===== src/rtl/axi_rab_pkg.sv =====
// Shared types and constants for the RAB W-channel replay path.
package axi_rab_pkg;

  // Width of an AXI4 burst length field (AxLEN).
  localparam int unsigned RAB_AXI_LEN_WIDTH = 8;

  // Replay FSM states.
  typedef enum logic [1:0] {
    IDLE = 2'd0,
    FWD  = 2'd1,
    DROP = 2'd2
  } rab_wstate_e;

  // One per-burst command from the miss/translation logic.
  typedef struct packed {
    logic [RAB_AXI_LEN_WIDTH-1:0] len;   // beats - 1
    logic                         drop;  // 1 = discard burst
  } rab_wcmd_t;

endpackage


===== src/rtl/axi_w_replay_rab_cmd_fifo.sv =====
// Register-based circular command FIFO. Pushes are refused while full even
// when a pop happens in the same cycle, and a freshly pushed entry only
// becomes visible at the head in the following cycle.
module rab_cmd_fifo
  import axi_rab_pkg::*;
#(
  parameter int unsigned DEPTH     = 4,
  parameter int unsigned LOG_DEPTH = 2,
  parameter type         elem_t    = rab_wcmd_t
) (
  input  logic               clk,
  input  logic               rstn,
  input  logic               flush_i,
  input  logic               push_i,
  input  elem_t              data_i,
  input  logic               pop_i,
  output elem_t              data_o,
  output logic               full_o,
  output logic               empty_o,
  output logic [LOG_DEPTH:0] count_o
);

  localparam logic [LOG_DEPTH-1:0] LAST_IDX = LOG_DEPTH'(DEPTH - 1);
  localparam logic [LOG_DEPTH:0]   FULL_CNT = (LOG_DEPTH + 1)'(DEPTH);

  elem_t                mem_q [DEPTH];
  logic [LOG_DEPTH-1:0] wr_ptr_q;
  logic [LOG_DEPTH-1:0] wr_ptr_d;
  logic [LOG_DEPTH-1:0] rd_ptr_q;
  logic [LOG_DEPTH-1:0] rd_ptr_d;
  logic [LOG_DEPTH:0]   count_q;
  logic [LOG_DEPTH:0]   count_d;
  logic                 push_s;
  logic                 pop_s;

  // Pointer advance with explicit wrap so non power-of-two depths work.
  function automatic logic [LOG_DEPTH-1:0] ptr_inc(input logic [LOG_DEPTH-1:0] ptr);
    if (ptr == LAST_IDX) begin
      return '0;
    end else begin
      return ptr + LOG_DEPTH'(1);
    end
  endfunction

  assign full_o  = (count_q == FULL_CNT);
  assign empty_o = (count_q == '0);
  assign push_s  = push_i & ~full_o;
  assign pop_s   = pop_i & ~empty_o;
  assign data_o  = mem_q[rd_ptr_q];
  assign count_o = count_q;

  // Next-state for pointers and occupancy.
  always_comb begin
    wr_ptr_d = push_s ? ptr_inc(wr_ptr_q) : wr_ptr_q;
    rd_ptr_d = pop_s  ? ptr_inc(rd_ptr_q) : rd_ptr_q;
    case ({push_s, pop_s})
      2'b10:   count_d = count_q + (LOG_DEPTH + 1)'(1);
      2'b01:   count_d = count_q - (LOG_DEPTH + 1)'(1);
      default: count_d = count_q;
    endcase
  end

  // Pointer/count registers; reset wins over flush.
  always_ff @(posedge clk) begin
    if (!rstn) begin
      wr_ptr_q <= '0;
      rd_ptr_q <= '0;
      count_q  <= '0;
    end else if (flush_i) begin
      wr_ptr_q <= '0;
      rd_ptr_q <= '0;
      count_q  <= '0;
    end else begin
      wr_ptr_q <= wr_ptr_d;
      rd_ptr_q <= rd_ptr_d;
      count_q  <= count_d;
    end
  end

  // Entry storage; written only on an accepted push.
  always_ff @(posedge clk) begin
    if (!rstn) begin
      for (int i = 0; i < int'(DEPTH); i++) begin
        mem_q[i] <= '0;
      end
    end else if (push_s && !flush_i) begin
      mem_q[wr_ptr_q] <= data_i;
    end else begin
      mem_q <= mem_q;
    end
  end

endmodule


===== src/rtl/axi_w_replay_rab.sv =====
// Drains the RAB W-beat buffer onto the master W channel in AW order.
// Forwarded bursts get a regenerated w_last; dropped bursts are consumed
// silently and reported with a one-cycle drop_done pulse.
module axi_w_replay_rab
  import axi_rab_pkg::*;
#(
  parameter int unsigned DATA_WIDTH    = 32,
  parameter int unsigned CMD_DEPTH     = 4,
  parameter int unsigned LOG_CMD_DEPTH = 2
) (
  input  logic                  clk,
  input  logic                  rstn,
  input  logic                  cmd_valid_i,
  input  logic [7:0]            cmd_len_i,
  input  logic                  cmd_drop_i,
  output logic                  cmd_ready_o,
  input  logic [DATA_WIDTH-1:0] buf_data_i,
  input  logic                  buf_valid_i,
  output logic                  buf_ready_o,
  output logic [DATA_WIDTH-1:0] w_data_o,
  output logic                  w_last_o,
  output logic                  w_valid_o,
  input  logic                  w_ready_i,
  output logic                  drop_done_o,
  input  logic                  flush_i,
  output logic                  busy_o
);

  rab_wstate_e                  state_q;
  rab_wstate_e                  state_d;
  logic [RAB_AXI_LEN_WIDTH-1:0] cnt_q;
  logic [RAB_AXI_LEN_WIDTH-1:0] cnt_d;
  logic                         drop_done_q;
  logic                         drop_done_d;

  rab_wcmd_t                    cmd_in_s;
  rab_wcmd_t                    cmd_head_s;
  logic                         fifo_full_s;
  logic                         fifo_empty_s;
  logic                         fifo_push_s;
  logic                         fifo_pop_s;
  logic [LOG_CMD_DEPTH:0]       fifo_count_s;

  logic                         burst_end_s;
  logic                         buf_ready_s;
  logic                         w_valid_s;
  logic                         w_last_s;

  assign cmd_in_s    = '{len: cmd_len_i, drop: cmd_drop_i};
  assign fifo_push_s = cmd_valid_i & cmd_ready_o;

  rab_cmd_fifo #(
    .DEPTH     (CMD_DEPTH),
    .LOG_DEPTH (LOG_CMD_DEPTH),
    .elem_t    (rab_wcmd_t)
  ) u_cmd_fifo (
    .clk     (clk),
    .rstn    (rstn),
    .flush_i (flush_i),
    .push_i  (fifo_push_s),
    .data_i  (cmd_in_s),
    .pop_i   (fifo_pop_s),
    .data_o  (cmd_head_s),
    .full_o  (fifo_full_s),
    .empty_o (fifo_empty_s),
    .count_o (fifo_count_s)
  );

  // FSM next-state and channel steering. Every path that finishes a burst
  // (or idles) raises burst_end_s, and the shared tail below loads the next
  // command in the same cycle so consecutive bursts run without a bubble.
  always_comb begin
    state_d     = state_q;
    cnt_d       = cnt_q;
    drop_done_d = 1'b0;
    fifo_pop_s  = 1'b0;
    burst_end_s = 1'b0;
    buf_ready_s = 1'b0;
    w_valid_s   = 1'b0;
    w_last_s    = 1'b0;
    case (state_q)
      IDLE: begin
        burst_end_s = 1'b1;
      end
      FWD: begin
        w_valid_s   = buf_valid_i;
        buf_ready_s = w_ready_i;
        w_last_s    = (cnt_q == '0);
        if (buf_valid_i && w_ready_i) begin
          if (cnt_q == '0) begin
            burst_end_s = 1'b1;
          end else begin
            cnt_d = cnt_q - RAB_AXI_LEN_WIDTH'(1);
          end
        end else begin
          cnt_d = cnt_q;
        end
      end
      DROP: begin
        buf_ready_s = 1'b1;
        if (buf_valid_i) begin
          if (cnt_q == '0) begin
            burst_end_s = 1'b1;
            drop_done_d = 1'b1;
          end else begin
            cnt_d = cnt_q - RAB_AXI_LEN_WIDTH'(1);
          end
        end else begin
          cnt_d = cnt_q;
        end
      end
      default: begin
        state_d = IDLE;
      end
    endcase

    if (burst_end_s) begin
      if (!fifo_empty_s) begin
        fifo_pop_s = 1'b1;
        cnt_d      = cmd_head_s.len;
        state_d    = cmd_head_s.drop ? DROP : FWD;
      end else begin
        state_d = IDLE;
      end
    end else begin
      fifo_pop_s = 1'b0;
    end
  end

  // FSM, beat counter and drop_done pulse; reset wins over flush.
  always_ff @(posedge clk) begin
    if (!rstn) begin
      state_q     <= IDLE;
      cnt_q       <= '0;
      drop_done_q <= 1'b0;
    end else if (flush_i) begin
      state_q     <= IDLE;
      cnt_q       <= '0;
      drop_done_q <= 1'b0;
    end else begin
      state_q     <= state_d;
      cnt_q       <= cnt_d;
      drop_done_q <= drop_done_d;
    end
  end

  // Outputs are forced to their idle values while rstn is low, before the
  // synchronous reset has taken effect on the state registers.
  assign cmd_ready_o = ~fifo_full_s | ~rstn;
  assign buf_ready_o = buf_ready_s & rstn;
  assign w_valid_o   = w_valid_s & rstn;
  assign w_last_o    = w_last_s & rstn;
  assign w_data_o    = buf_data_i;
  assign drop_done_o = drop_done_q;
  assign busy_o      = rstn & ((state_q != IDLE) | (fifo_count_s != '0));

endmodule


===== config.mk =====
export PLATFORM = ihp-sg13g2
export DESIGN_NAME = axi_w_replay_rab
export DESIGN_NICKNAME = d
export VERILOG_FILES = /design/src/rtl/axi_rab_pkg.sv /design/src/rtl/axi_w_replay_rab_cmd_fifo.sv /design/src/rtl/axi_w_replay_rab.sv
export SDC_FILE = /design/constraint.sdc
export NUM_CORES = 1
export LEC_CHECK = 0
export BUFFER_PORTS_ARGS = -buffer_cell sg13g2_buf_4
export CORE_AREA = 18 18 123 126
export CTS_BUF_LIST = sg13g2_buf_4 sg13g2_buf_8
export DETAILED_ROUTE_END_ITERATION = 12
export DIE_AREA = 0 0 141 144
export MAX_ROUTING_LAYER = Metal4
export PLACE_DENSITY = 0.88
export SLEW_MARGIN = 20
export SYNTH_ARGS = -nofsm -noshare
export SYNTH_HDL_FRONTEND = slang
export SYNTH_SLANG_ARGS = --single-unit
export TNS_END_PERCENT = 30

===== constraint.sdc =====
create_clock -name clk -period 1.1 [get_ports clk]
set_clock_uncertainty 0.05 [all_clocks]
set_input_delay 0 -clock clk [delete_from_list [all_inputs] [get_ports clk]]
set_output_delay 0 -clock clk [all_outputs]
set_load 0.02 [all_outputs]

# [Yosys cells after proc, flatten, opt, wreduce, memory -nomap -nowiden]
# Cells that the tools add are included.
[word_totals] ram_bits=0 mem_bits_ro=0 word_cells=86 regBits=54 latch_bits=0 memories=0 output_inout_bits=38
[classes] bitwise_logic=15 shifts=0 reduce_logical=13 n_addsub=5 n_div=0 mux=28 eq_ne=8 magnitude_cmp=3 mul=0
[ops] op="$mux W8" count=5
[ops] op="$bwmux W36" count=1
[ops] op="$mux W9" count=3
[ops] op="$bmux W9 S2" count=1
[ops] op="$demux W9 S2" count=1
[ops] op="$pmux W8 S2" count=1
[ops] op="$mux W2" count=6
[ops] op="$eq A2 B2 Y1 const B" count=4
[ops] op="$logic_not A8 Y1" count=1
[ops] op="$sub A8 B1 Y8 const B" count=1
[ops] op="$and A1 B1 Y1" count=7
[ops] op="$mux W1" count=7
[ops] op="$ge A3 B3 Y1 const B" count=2
[ops] op="$not A2 Y3" count=2
[ops] op="$pmux W3 S2" count=1
[ops] op="$reduce_or A3 Y1" count=2
[ops] op="$add A2 B1 Y2 const B" count=2
[ops] op="$eq A2 B1 Y1 const B" count=2
[ops] op="$not A1 Y1" count=4
[ops] op="$reduce_bool A2 Y1" count=2
[ops] op="$add A3 B1 Y3 const B" count=1
[ops] op="$eq A3 B3 Y1 const B" count=1
[ops] op="$logic_and A1 B1 Y1" count=3
[ops] op="$logic_not A3 Y1" count=1
[ops] op="10 further kinds" count=11

# [Longest topological paths before layout]
# Gate-level depths: netlist of the first run.
[depth] word_depth=8 depth_mapped=9 ltp_nobuf=6

# [Cells and area by module]
# A second synthesis of the first run with hierarchy kept.
[hier_totals] hier_cells=311 hier_area_um2=5668.2
[by_module_without_submodules] mod="rab_cmd_fifo" seq_area_each_um2=2106.5 area_each_um2=4120.5 n_inst=1 cells_per_inst=192
[by_module_without_submodules] mod="axi_w_replay_rab" seq_area_each_um2=538.9 area_each_um2=1547.7 n_inst=1 cells_per_inst=119

# [Worst setup path before layout of the first run]
# No wires, ideal clock.
[synth_path] path_kind="register -> register" startpoint="register u_cmd_fifo.count_q[0] (netlist: u_cmd_fifo.count_o[0])" endpoint="register u_cmd_fifo.mem_q[16] (netlist bit)" t_arrival_ns=1.014 stages_incl_launch_ff=10 period_less_slack_ns=1.190 t_required_ns=0.924 setup_slack_ns=-0.090 n_path_buf=3 path_cell_list="dfrbpq_1 > nand2b_1 > o21ai_1 > buf_2 > nor2_1 > and3_1 > buf_2 > buf_2 > nand2b_1 > a21oi_1"
[synth_between] elab_chain_cells=6
[synth_lines] item="start: declaration" line="axi_w_replay_rab_cmd_fifo.sv:31" source="logic [LOG_DEPTH:0] count_q;"
[synth_lines] item="start signal: assignment" line="axi_w_replay_rab_cmd_fifo.sv:76" source="count_q <= count_d;"
[synth_lines] item="$eq A3 B3 Y1 (*)" line="axi_w_replay_rab_cmd_fifo.sv:45" source="assign full_o = (count_q == FULL_CNT);"
[synth_lines] item="$not A1 Y1 (*)" line="axi_w_replay_rab_cmd_fifo.sv:47, axi_w_replay_rab.sv:149"
[synth_lines] item="$or A1 B1 Y1" line="axi_w_replay_rab.sv:149" source="assign cmd_ready_o = ~fifo_full_s | ~rstn;"
[synth_lines] item="$and A1 B1 Y1" line="axi_w_replay_rab.sv:50" source="assign fifo_push_s = cmd_valid_i & cmd_ready_o;"
[synth_lines] item="$and A1 B1 Y1 (*)" line="axi_w_replay_rab_cmd_fifo.sv:47" source="assign push_s = push_i & ~full_o;"
[synth_lines] item="$logic_and A1 B1 Y1 (*)" line="axi_w_replay_rab_cmd_fifo.sv:86" source="end else if (push_s && !flush_i) begin"
[synth_lines] item="end signal: indexed assignment" line="axi_w_replay_rab_cmd_fifo.sv:87" source="mem_q[wr_ptr_q] <= data_i;"
[synth_lines] item="end signal: assignment" line="axi_w_replay_rab_cmd_fifo.sv:89" source="mem_q <= mem_q;"
[synth_lines] item="end: declaration" line="axi_w_replay_rab_cmd_fifo.sv:26" source="elem_t mem_q [DEPTH];"
# Mark *: on every way between the ends. The rest lies on a longest branch, timed or not.
# A chain may end at the register's enable or synchronous reset.

# [Worst setup path in the final report of the first run]
[layout_path] startpoint="register state_q[1]" endpoint="register u_cmd_fifo.count_q[0] (netlist: u_cmd_fifo.count_o[0])"
[layout_between] elab_chain_cells=6 word_cells_on_any_way=10
[layout_lines] item="start: declaration" line="axi_w_replay_rab.sv:29" source="rab_wstate_e state_q;"
[layout_lines] item="start signal: assignment" line="axi_w_replay_rab.sv:141" source="state_q <= state_d;"
[layout_lines] item="$eq A2 B2 Y1, or another cell as far along" line="axi_w_replay_rab.sv:81" source="case (state_q)"
[layout_lines] item="$pmux W1 S3 (*)" line="axi_w_replay_rab.sv:81"
[layout_lines] item="$mux W1 (*)" line="axi_w_replay_rab.sv:117" source="if (burst_end_s) begin"
[layout_lines] item="$and A1 B1 Y1 (*)" line="axi_w_replay_rab_cmd_fifo.sv:48" source="assign pop_s = pop_i & ~empty_o;"
[layout_lines] item="$eq A2 B1 Y1 or $eq A2 B2 Y1 (tied branches)" line="axi_w_replay_rab_cmd_fifo.sv:56" source="case ({push_s, pop_s})"
[layout_lines] item="$pmux W3 S2 or $reduce_bool A2 Y1 (tied branches)"
# Marks and branches as above.

==> results of run 1 <==
## worst max path at each step
stage / startpoint / cells after the start / end / slack, ns
after global placement: cnt_q[2] / 6 / u_cmd_fifo.count_o[0] / -0.05
final: state_q[1] / 7 / u_cmd_fifo.count_o[0] / -0.14
after floorplan: state_q[0] / 7 / cnt_q[6] / -0.08
after global routing: state_q[1] / 8 / cnt_q[6] / -0.25
after detailed placement: cnt_q[7] / 7 / u_cmd_fifo.count_o[1] / -0.12
after CTS: state_q[1] / 7 / cnt_q[5] / -0.08
## layer usage
layer	routed length (µm)	GRT usage, %	vias up
Metal1	-	-	1353
Metal4	375	0	0
Metal5	0	-	-
Metal2	6870	21.7	1207
Metal3	4770	11.3	61
## synthesized netlist by cell type
cell,instances,area share [%]
or4_1,1,0.27
mux2_1,11,3.7
nor2_1,22,3.0
o21ai_1,6,1.0
and3_1,3,0.71
nor4_1,3,0.60
a21oi_2,1,0.27
a221oi_1,1,0.27
nand3_1,2,0.34
a22oi_1,1,0.20
a21o_1,2,0.47
nand3b_1,4,0.94
nor4_2,2,0.81
nor2b_1,2,0.34
or2_2,1,0.20
or2_1,4,0.67
xor2_1,1,0.27
or3_1,1,0.24
nand2_1,33,4.4
tiehi,1,0.13
mux4_1,9,6.3
a21oi_1,40,6.7
inv_1,7,0.71
or4_2,1,0.30
nor2b_2,1,0.24
dfrbpq_1,54,49
buf_4,2,0.54
xnor2_1,6,1.6
nor2_2,1,0.20
nand2b_1,31,5.2
buf_1,39,5.2
buf_2,7,1.2
and2_1,10,1.7
buf_8,1,0.44
nor3_1,11,1.8
## cell usage in the layout, fill, tap and decap left out, drive strengths merged
cell and count:
buf 96, tiehi 54, dfrbpq 54, dlygate4sd3 44, a21oi 41, nand2 33, nand2b 31, nor2 23
inv 14, mux2 11, nor3 11, and2 10, mux4 9, xnor2 6, o21ai 6, nor4 5
or2 5, nand3b 4, nor2b 3, and3 3, a21o 2, nand3 2, or4 2, or3 1
xor2 1, a221oi 1, a22oi 1
## sequential cells by signal (all words and copies together), names as in the netlist
register             count
u_cmd_fifo.mem_q        36
u_cmd_fifo.rd_ptr_q      2
cnt_q                    8
u_cmd_fifo.wr_ptr_q      2
drop_done_o              1
state_q                  2
u_cmd_fifo.count_o       3
## what timing repair did
action,in CTS,in global routing
pin swaps,18,35
hold endpoints to repair,73,0
setup buffers,8,6
hold buffers,44,0
endpoints found under the setup margin,49,57
gates resized for setup,28,25
## per-stage QoR
step	util, %	total power, mW	setup WS, ns	cell area, µm²	cells
6_report	67.2	3.94	-0.137	7440	473
2_1_floorplan	-	2.98	-0.0825	5820	375
5_1_grt	67.2	4.07	-0.248	7440	473
4_1_cts	65.8	3.93	-0.0823	7280	469
3_3_place_gp	56.0	3.02	-0.0539	6200	401
3_5_place_dp	56.0	3.03	-0.121	6200	401
## report_power, final
part           internal [mW]  switching [mW]
registers               2.69          0.0148
logic                  0.248           0.223
clock network          0.322           0.446
total                   3.26           0.683
## cell type report
cell class	count	area (µm²)	area share, %
clock buffers	9	131	1.75
inverters	7	38.1	0.512
tie cells	54	392	5.26
repair buffers	131	1730	23.3
flip-flops and latches	54	2650	35.7
multi-input cells	211	2460	33.0
clock inverters	7	38.1	0.512
## worst max-delay path, cell delays in order, from the launching register on
cell and delay, ns:
dfrbpq_2 0.20, nand3b_1 0.14, buf_2 0.12, a21oi_2 0.09, a21oi_2 0.13, or2_2 0.22, xnor2_1 0.11, nor2_1 0.06
## logic make-up (layout without fill, tap and decap cells)
kind of cell	count (synthesis)	after routing
AOI/OAI and AO/OA	51	51
xor gates and xnor gates	7	7
buffers and inverters	56	154
DFF	54	54
muxes	20	20
other	1	54
and+or+nand+nor	133	133
==> flow_summary.yaml, run 1 <==
detailed_routing:
  drtIter0Drc: 202
  wl_per_cell_um: 25.4
  vias: 2621
  drt_drc_violations_left: 0
  firstDrtPassIters: 4
  routed_wl_mm: 12.0
  ant_nets: 0
  via_per_inst: 5.54
setup_path:
  critical_path_class: "reg -> reg"
  rr_startpoint: "state_q[1]"
  worstPathMaxFanout: 7
  start_kind: "flop"
  required_ns: 1.16
  cp.arrival_ns: 1.30
  end_kind: "flop"
  r2r-end: "u_cmd_fifo.count_o[0]"
  reg2reg_slack_ns: -0.14
  worst_r2r_path_depth: 7
global_routing:
  grt_pass1_wl_mm: 18.4
  antenna_found_initial: 0
  grt_max_degree: 9
  track_usage_pct: 11.0
  grt_pass1_vias: 2693
  overflow: 0
clock_network:
  cts_sinks: 54
  cts_tree: "done"
  clock_latency_ns: 0.24
  root_buffer: "buf_4"
  path_clk_slew_ns: 0.05
  htreeDepth: 3
  cts_buffers: 9
  clk_path_buf_depth: 2
floorplanning:
  std_cell_rows: 28
  dieArea_um2: 20300
  coreArea_um2: 11100
  die_y_um: 144
  start_util_pct: 48.8
  die_x_um: 141
  tap_cells: 0
  io_pins: 85
synthesis:
  synth_cells: 322
  synth-compound-area-share_pct: 8.93
  yosys.area_share.simple_pct: 22.0
  synth_comb_area_leader: "simple AND/OR/NAND/NOR gates"
  avgSynthCellArea_um2: 16.8
  muxShareOfSynthArea_pct: 10.0
  netlist_area_um2: 5400
  synth_xor_area_share_pct: 1.88
  synth-seq-cells: 54
  yosys_warnings: 1
  synth_cell_types: 35
  yosysSeqAreaShare_pct: 49.0
run_status:
  status: "complete, but fails checks"
  violations: "negative setup slack"
finish:
  area_growth_pct: 37.8
  layout-drive-gt1-share_pct: 20.3
  antennaDiodeCount: 0
  nFillCells: 521
  finalNetCount: 515
sta:
  drv_fanout: 0
  setup_viol: 49
  relSlewSlack_pct: 87.3
  tns_ns: -3.65
  tightest_slew_ns: 0.318
  hold_ws_ns: 0.0252
  finalMaxSlewViolations: 0
  rsz0062_at_grt: "yes"
  hold_viol: 0
  fin_crit_ns: 1.24
  max_freq_mhz: 808
  fin_crit_sh_pct: 112
  layout_setup_ws_ns: -0.137
power:
  vdd_ir_drop_max_uv: 5260
  p_leak_nw: 282
  power_density_nw_per_um2: 529
placement:
  dpl.hpwl_mm: 7.39
  gp_congestion: 0.581
  port_buffers: 20
worst_hold_path:
  hp-class: "in -> reg"
  hold_end: "u_cmd_fifo.count_o[1]"
  worstHoldStart: "flush_i"
  whs_path_depth: 3
job:
  cap_violations: 0
Power figures use the tool's default switching activity.
==> inputs of run 2 (changes only) <==
--- a/constraint.sdc
+++ b/constraint.sdc
@@ -4,2 +4,2 @@
 set_output_delay 0 -clock clk [all_outputs]
-set_load 0.02 [all_outputs]
+set_load 0.01 [all_outputs]
==> run 2 against run 1 <==
Compared with the run above:
- core utilization shrank 0.69 points
- register-to-register slack is essentially flat
- routed wire length fell by 6.8%
- the run still ends with negative setup slack unresolved
- sequential share of layout area rose by 0.37 points
- first-iteration DRC count down 41%
- clock power shrank 0.9%
- sequential cell count unchanged
- critical endpoint unchanged
- design area is 1.0% lower
- maximum frequency shrank 0.72%
- power is 1.1% lower
==> flow_summary.yaml, run 2 (synthesis results as in run 1) <==
run_status:
  status: "complete, but fails checks"
  violations: "negative setup slack"
global_routing:
  grt_pass1_vias: 2597
  overflow: 0
  grt_pass1_wl_mm: 17.4
  grt_max_degree: 9
  track_usage_pct: 10.3
  antenna_found_initial: 0
clock_network:
  cts_tree: "done"
  root_buffer: "buf_4"
  clk_path_buf_depth: 2
  cts_sinks: 54
  path_clk_slew_ns: 0.05
  clock_latency_ns: 0.24
  htreeDepth: 3
  cts_buffers: 9
sta:
  hold_viol: 0
  rsz0062_at_grt: "yes"
  max_freq_mhz: 803
  layout_setup_ws_ns: -0.146
  setup_viol: 23
  fin_crit_ns: 1.25
  fin_crit_sh_pct: 113
  tns_ns: -1.81
  finalMaxSlewViolations: 0
  drv_fanout: 0
  tightest_slew_ns: 0.243
  relSlewSlack_pct: 90.3
power:
  p_sw_share_pct: 16.6
  p_clk_share_pct: 19.5
  p_sw_uw: 647
  vdd_ir_drop_max_uv: 5580
  seqPwrFrac_pct: 69.3
  power_density_nw_per_um2: 529
  p_leak_nw: 289
  combinationalPowerShare_pct: 11.1
  internal_power_mw: 3.25
detailed_routing:
  drt_drc_violations_left: 0
  metal3_length_mm: 4.55
  firstDrtPassIters: 4
  routed_wl_mm: 11.2
  wl_metal2_mm: 6.42
  vias: 2464
  via_per_inst: 5.24
  drtIter0Drc: 119
  ant_nets: 0
  wl_metal4_um: 223
  wl_per_cell_um: 23.8
setup_path:
  critPathTopFamily: "simple AND/OR/NAND/NOR gates"
  crit_chain: "nand3b_1, buf_1, a21oi_2, a21oi_2, or2_2, xnor2_1, nor2_1"
  cp.arrival_ns: 1.31
  worst_path_largest_cell_delay_ns: 0.22
  rr_startpoint: "state_q[1]"
  critical_path_class: "reg -> reg"
  path_common_cell: "a21oi_2"
  required_ns: 1.16
  critical-path-slowest-cell: "or2_2"
  setup.worst_path.start: "state_q[1]"
  path_buf_inv: 1
  end_kind: "flop"
  worstPathMaxFanout: 7
  start_kind: "flop"
placement:
  port_buffers: 20
  pre_cts_ws_ns: -0.162
  gp_congestion: 0.577
  post-place-cells: 403
  dpl.hpwl_mm: 7.20
floorplanning:
  die_x_um: 141
  start_util_pct: 48.8
  die_y_um: 144
  io_pins: 85
  dieArea_um2: 20300
  std_cell_rows: 28
  coreArea_um2: 11100
  tap_cells: 0
finish:
  layout-drive-gt1-share_pct: 19.1
  layout_commonest_cell: "tiehi"
  layout_common_cells: "54 x tiehi, 49 x dfrbpq_1, 43 x dlygate4sd3_1"
  area_growth_pct: 36.4
  finalNetCount: 512
  antennaDiodeCount: 0
  fin_cells: 470
  largest_register_ffs: 36
  regMostFlops: "u_cmd_fifo.mem_q"
worst_hold_path:
  hp-class: "in -> reg"
  worstHoldStart: "cmd_valid_i"
job:
  cap_violations: 0
[run 2: cell count changes in the layout (fill, tap and decap cells not counted), sizes merged]
cell         change
dlygate4sd3      -1
buf              -2
[run 2: path summary, 6_finish.rpt]
check,end,slack (ns),cells after the start
setup / recovery,u_cmd_fifo.count_o[0],-0.15,7
hold / removal,u_cmd_fifo.count_o[2],0.02,4
setup reg to reg,u_cmd_fifo.count_o[0],-0.15,7
hold reg to reg,u_cmd_fifo.mem_q[30],0.26,2
[run 2: layout make-up]
cell class / count / area [µm²]
clock inverters: 7 / 38.1
clock buffers: 9 / 131
tie cells: 54 / 392
repair buffers: 128 / 1660
inverters: 7 / 38.1
fillers: 500 / 3710
multi-input cells: 211 / 2460
flip-flops and latches: 54 / 2650
[run 2: metal layers]
layer | track usage (%) | part of all wire [%] | vias to the layer above
Metal5 | - | 0 | -
Metal4 | 0 | 2.0 | 0
Metal3 | 11.0 | 41 | 41
Metal1 | - | - | 1344
Metal2 | 19.8 | 57 | 1079
[run 2: power by group through the flow]
stage	Combinational (mW)	Sequential, mW	Clock [mW]
finish	0.434	2.70	0.761
global route	0.468	2.70	0.856
CTS	0.412	2.70	0.783
detailed placement	0.287	2.74	0
global placement	0.280	2.74	0
floorplan	0.214	2.74	0
[run 2: per-stage QoR]
step	power [mW]	hold slack, ns	utilization [%]	area, µm²
2_1_floorplan	2.95	0.0169	-	5820
3_3_place_gp	3.02	-0.0500	56.3	6240
3_5_place_dp	3.03	-0.0500	56.3	6240
4_1_cts	3.89	0.00616	65.2	7220
5_1_grt	4.02	-0.00557	66.5	7370
6_report	3.90	0.0219	66.5	7370
[run 2: worst reg2reg max path, stage delays in order, from the launching register on]
cell,delay [ns]
dfrbpq_2,0.20
nand3b_1,0.15
buf_1,0.10
a21oi_2,0.09
a21oi_2,0.14
or2_2,0.22
xnor2_1,0.11
nor2_1,0.06
[run 2: what timing repair did]
item	in CTS	in global routing
pin swaps	18	21
resized for setup	14	29
endpoints found under the hold margin	72	0
hold buffers	43	0
endpoints found under the setup margin	42	49
cloned	0	0
setup buffers	6	3
==> inputs of run 3 (changes only) <==
Settings changed: CORE_AREA 18 18 123 126 to 18 18 125 128, CTS_BUF_LIST sg13g2_buf_4 sg13g2_buf_8 to sg13g2_buf_16, DIE_AREA 0 0 141 144 to 0 0 143 146, PLACE_DENSITY 0.88 to 0.85.
==> run 3 against run 2 <==
Compared with the run above:
- the run still ends with negative setup slack unresolved
- sequential share of layout area shrank 1.6 points
- sequential cell count unchanged
- routed wire length is 3.0% higher
- design area rose by 4.6%
- global-route usage is 0.090 points lower
- maximum frequency increased by 3.6%
- core utilization grew 1.8 points
- critical path depth unchanged
- first-iteration DRC count rose by 41%
- critical path type unchanged
- setup slack improved by 0.043 ns
- cell count grew 0.21%
- clock-buffer cell count unchanged
==> flow_summary.yaml, run 3 (synthesis results as in run 1) <==
run_status:
  status: "complete, but fails checks"
  violations: "negative setup slack"
clock_network:
  clk_path_buf_depth: 2
  htreeDepth: 3
  root_buffer: "buf_16"
  path_clk_slew_ns: 0.02
  cts_buffers: 9
  cts_tree: "done"
  cts_sinks: 54
  clock_latency_ns: 0.16
floorplanning:
  tap_cells: 0
  die_y_um: 146
  dieArea_um2: 20900
  io_pins: 85
  coreArea_um2: 11300
  std_cell_rows: 28
  die_x_um: 143
  start_util_pct: 47.9
global_routing:
  overflow: 0
  track_usage_pct: 10.2
  grt_pass1_wl_mm: 17.5
  grt_pass1_vias: 2578
  grt_max_degree: 9
  antenna_found_initial: 0
sta:
  tightest_slew_ns: 0.274
  layout_setup_ws_ns: -0.103
  relSlewSlack_pct: 89.1
  hold_viol: 0
  max_freq_mhz: 831
  setup_viol: 32
  drv_fanout: 0
  tns_ns: -1.38
  fin_crit_sh_pct: 109
  fin_crit_ns: 1.20
  finalMaxSlewViolations: 0
  rsz0062_at_grt: "yes"
detailed_routing:
  via_per_inst: 5.40
  routed_wl_mm: 11.5
  drt_drc_violations_left: 0
  vias: 2542
  firstDrtPassIters: 4
  metal3_length_mm: 4.88
  highest_layer: "Metal4"
  wl_per_cell_um: 24.5
  ant_nets: 0
  wl_metal2_mm: 6.48
  drtIter0Drc: 168
  wl_metal4_um: 164
job:
  cap_violations: 0
power:
  p_leak_nw: 285
  power_density_nw_per_um2: 642
  vdd_ir_drop_max_uv: 8680
placement:
  post-place-cells: 404
  port_buffers: 20
  gp_congestion: 0.573
  pre_cts_ws_ns: -0.134
  post_dp_cell_area_um2: 6270
  dpl.hpwl_mm: 7.13
finish:
  regMostFlops: "u_cmd_fifo.mem_q"
  layout_common_cells: "54 x tiehi, 50 x dfrbpq_1, 42 x dlygate4sd3_1"
  area_growth_pct: 42.6
  layout-drive-gt1-share_pct: 22.5
  largest_register_ffs: 36
  final_cell_area_um2: 7710
  antennaDiodeCount: 0
  fin_cells: 471
  finalNetCount: 513
  layout_commonest_cell: "tiehi"
setup_path:
  crit_chain: "nand3b_1, buf_2, a21oi_2, a21oi_2, or2_2, xnor2_1, nor2_1"
  critPathTopFamily: "simple AND/OR/NAND/NOR gates"
  required_ns: 1.09
  critical_path_class: "reg -> reg"
  cp.arrival_ns: 1.19
  worst_path_largest_cell_delay_ns: 0.22
  path_common_cell: "a21oi_2"
  worstPathMaxFanout: 7
  start_kind: "flop"
  path_buf_inv: 1
  end_kind: "flop"
  critical-path-slowest-cell: "or2_2"
worst_hold_path:
  hp-class: "in -> reg"
==> run 3: cell count changes in the layout (fill, tap and decap cells not counted), sizes merged <==
cell,previous run,this run
buf,94,96
dlygate4sd3,43,42
==> run 3: worst paths after layout <==
kind / start / slack, ns / end / cells after the start
setup / recovery: state_q[1] / -0.10 / u_cmd_fifo.count_o[0] / 7
hold / removal: buf_valid_i / 0.02 / drop_done_o / 3
setup reg to reg: state_q[1] / -0.10 / u_cmd_fifo.count_o[0] / 7
hold reg to reg: u_cmd_fifo.mem_q[30] / 0.25 / u_cmd_fifo.mem_q[30] / 2
==> run 3: worst register-to-register path: cells and delay by family, from the launching register on <==
kind	cells	stage delay, ns
DFF	1	0.19
AOI/OAI and AO/OA	2	0.22
and+or+nand+nor	3	0.40
xor gates and xnor gates	1	0.11
buffers and inverters	1	0.11
==> run 3: layout make-up <==
cell class                 count  area [µm²]
timing repair buffer         129        1650
multi-input combinational    211        2530
inverter                       7        38.1
clock inverter                 7        38.1
fill                         517        3570
tie                           54         392
sequential                    54        2650
clock buffer                   9         408
==> run 3: what timing repair did <==
item                                    in CTS  in global routing
endpoints found under the setup margin      45                 51
hold buffers                                42                  0
setup buffers                                9                  1
resized for setup                           31                 21
endpoints found under the hold margin       59                  0
pin swaps                                   23                 15
==> run 3: metal layers <==
layer	up-vias	global-route usage, %
Metal3	48	10.9
Metal4	0	0
Metal2	1150	19.6
Metal1	1344	-
Metal5	-	-
==> run 3: where the power goes <==
| group | internal (mW) | switching (mW) |
|---|---|---|
| Sequential | 2.71 | 0.0153 |
| Combinational | 0.241 | 0.200 |
| Clock | 1.21 | 0.573 |
==> run 3: metrics by stage <==
stage	util [%]	total power, mW	hold WS, ns
2_1_floorplan	-	2.95	0.0169
3_3_place_gp	55.6	3.03	-0.0500
3_5_place_dp	55.6	3.03	-0.0500
4_1_cts	67.5	4.95	0.00457
5_1_grt	68.3	5.09	0.0296
6_report	68.3	4.95	0.0170
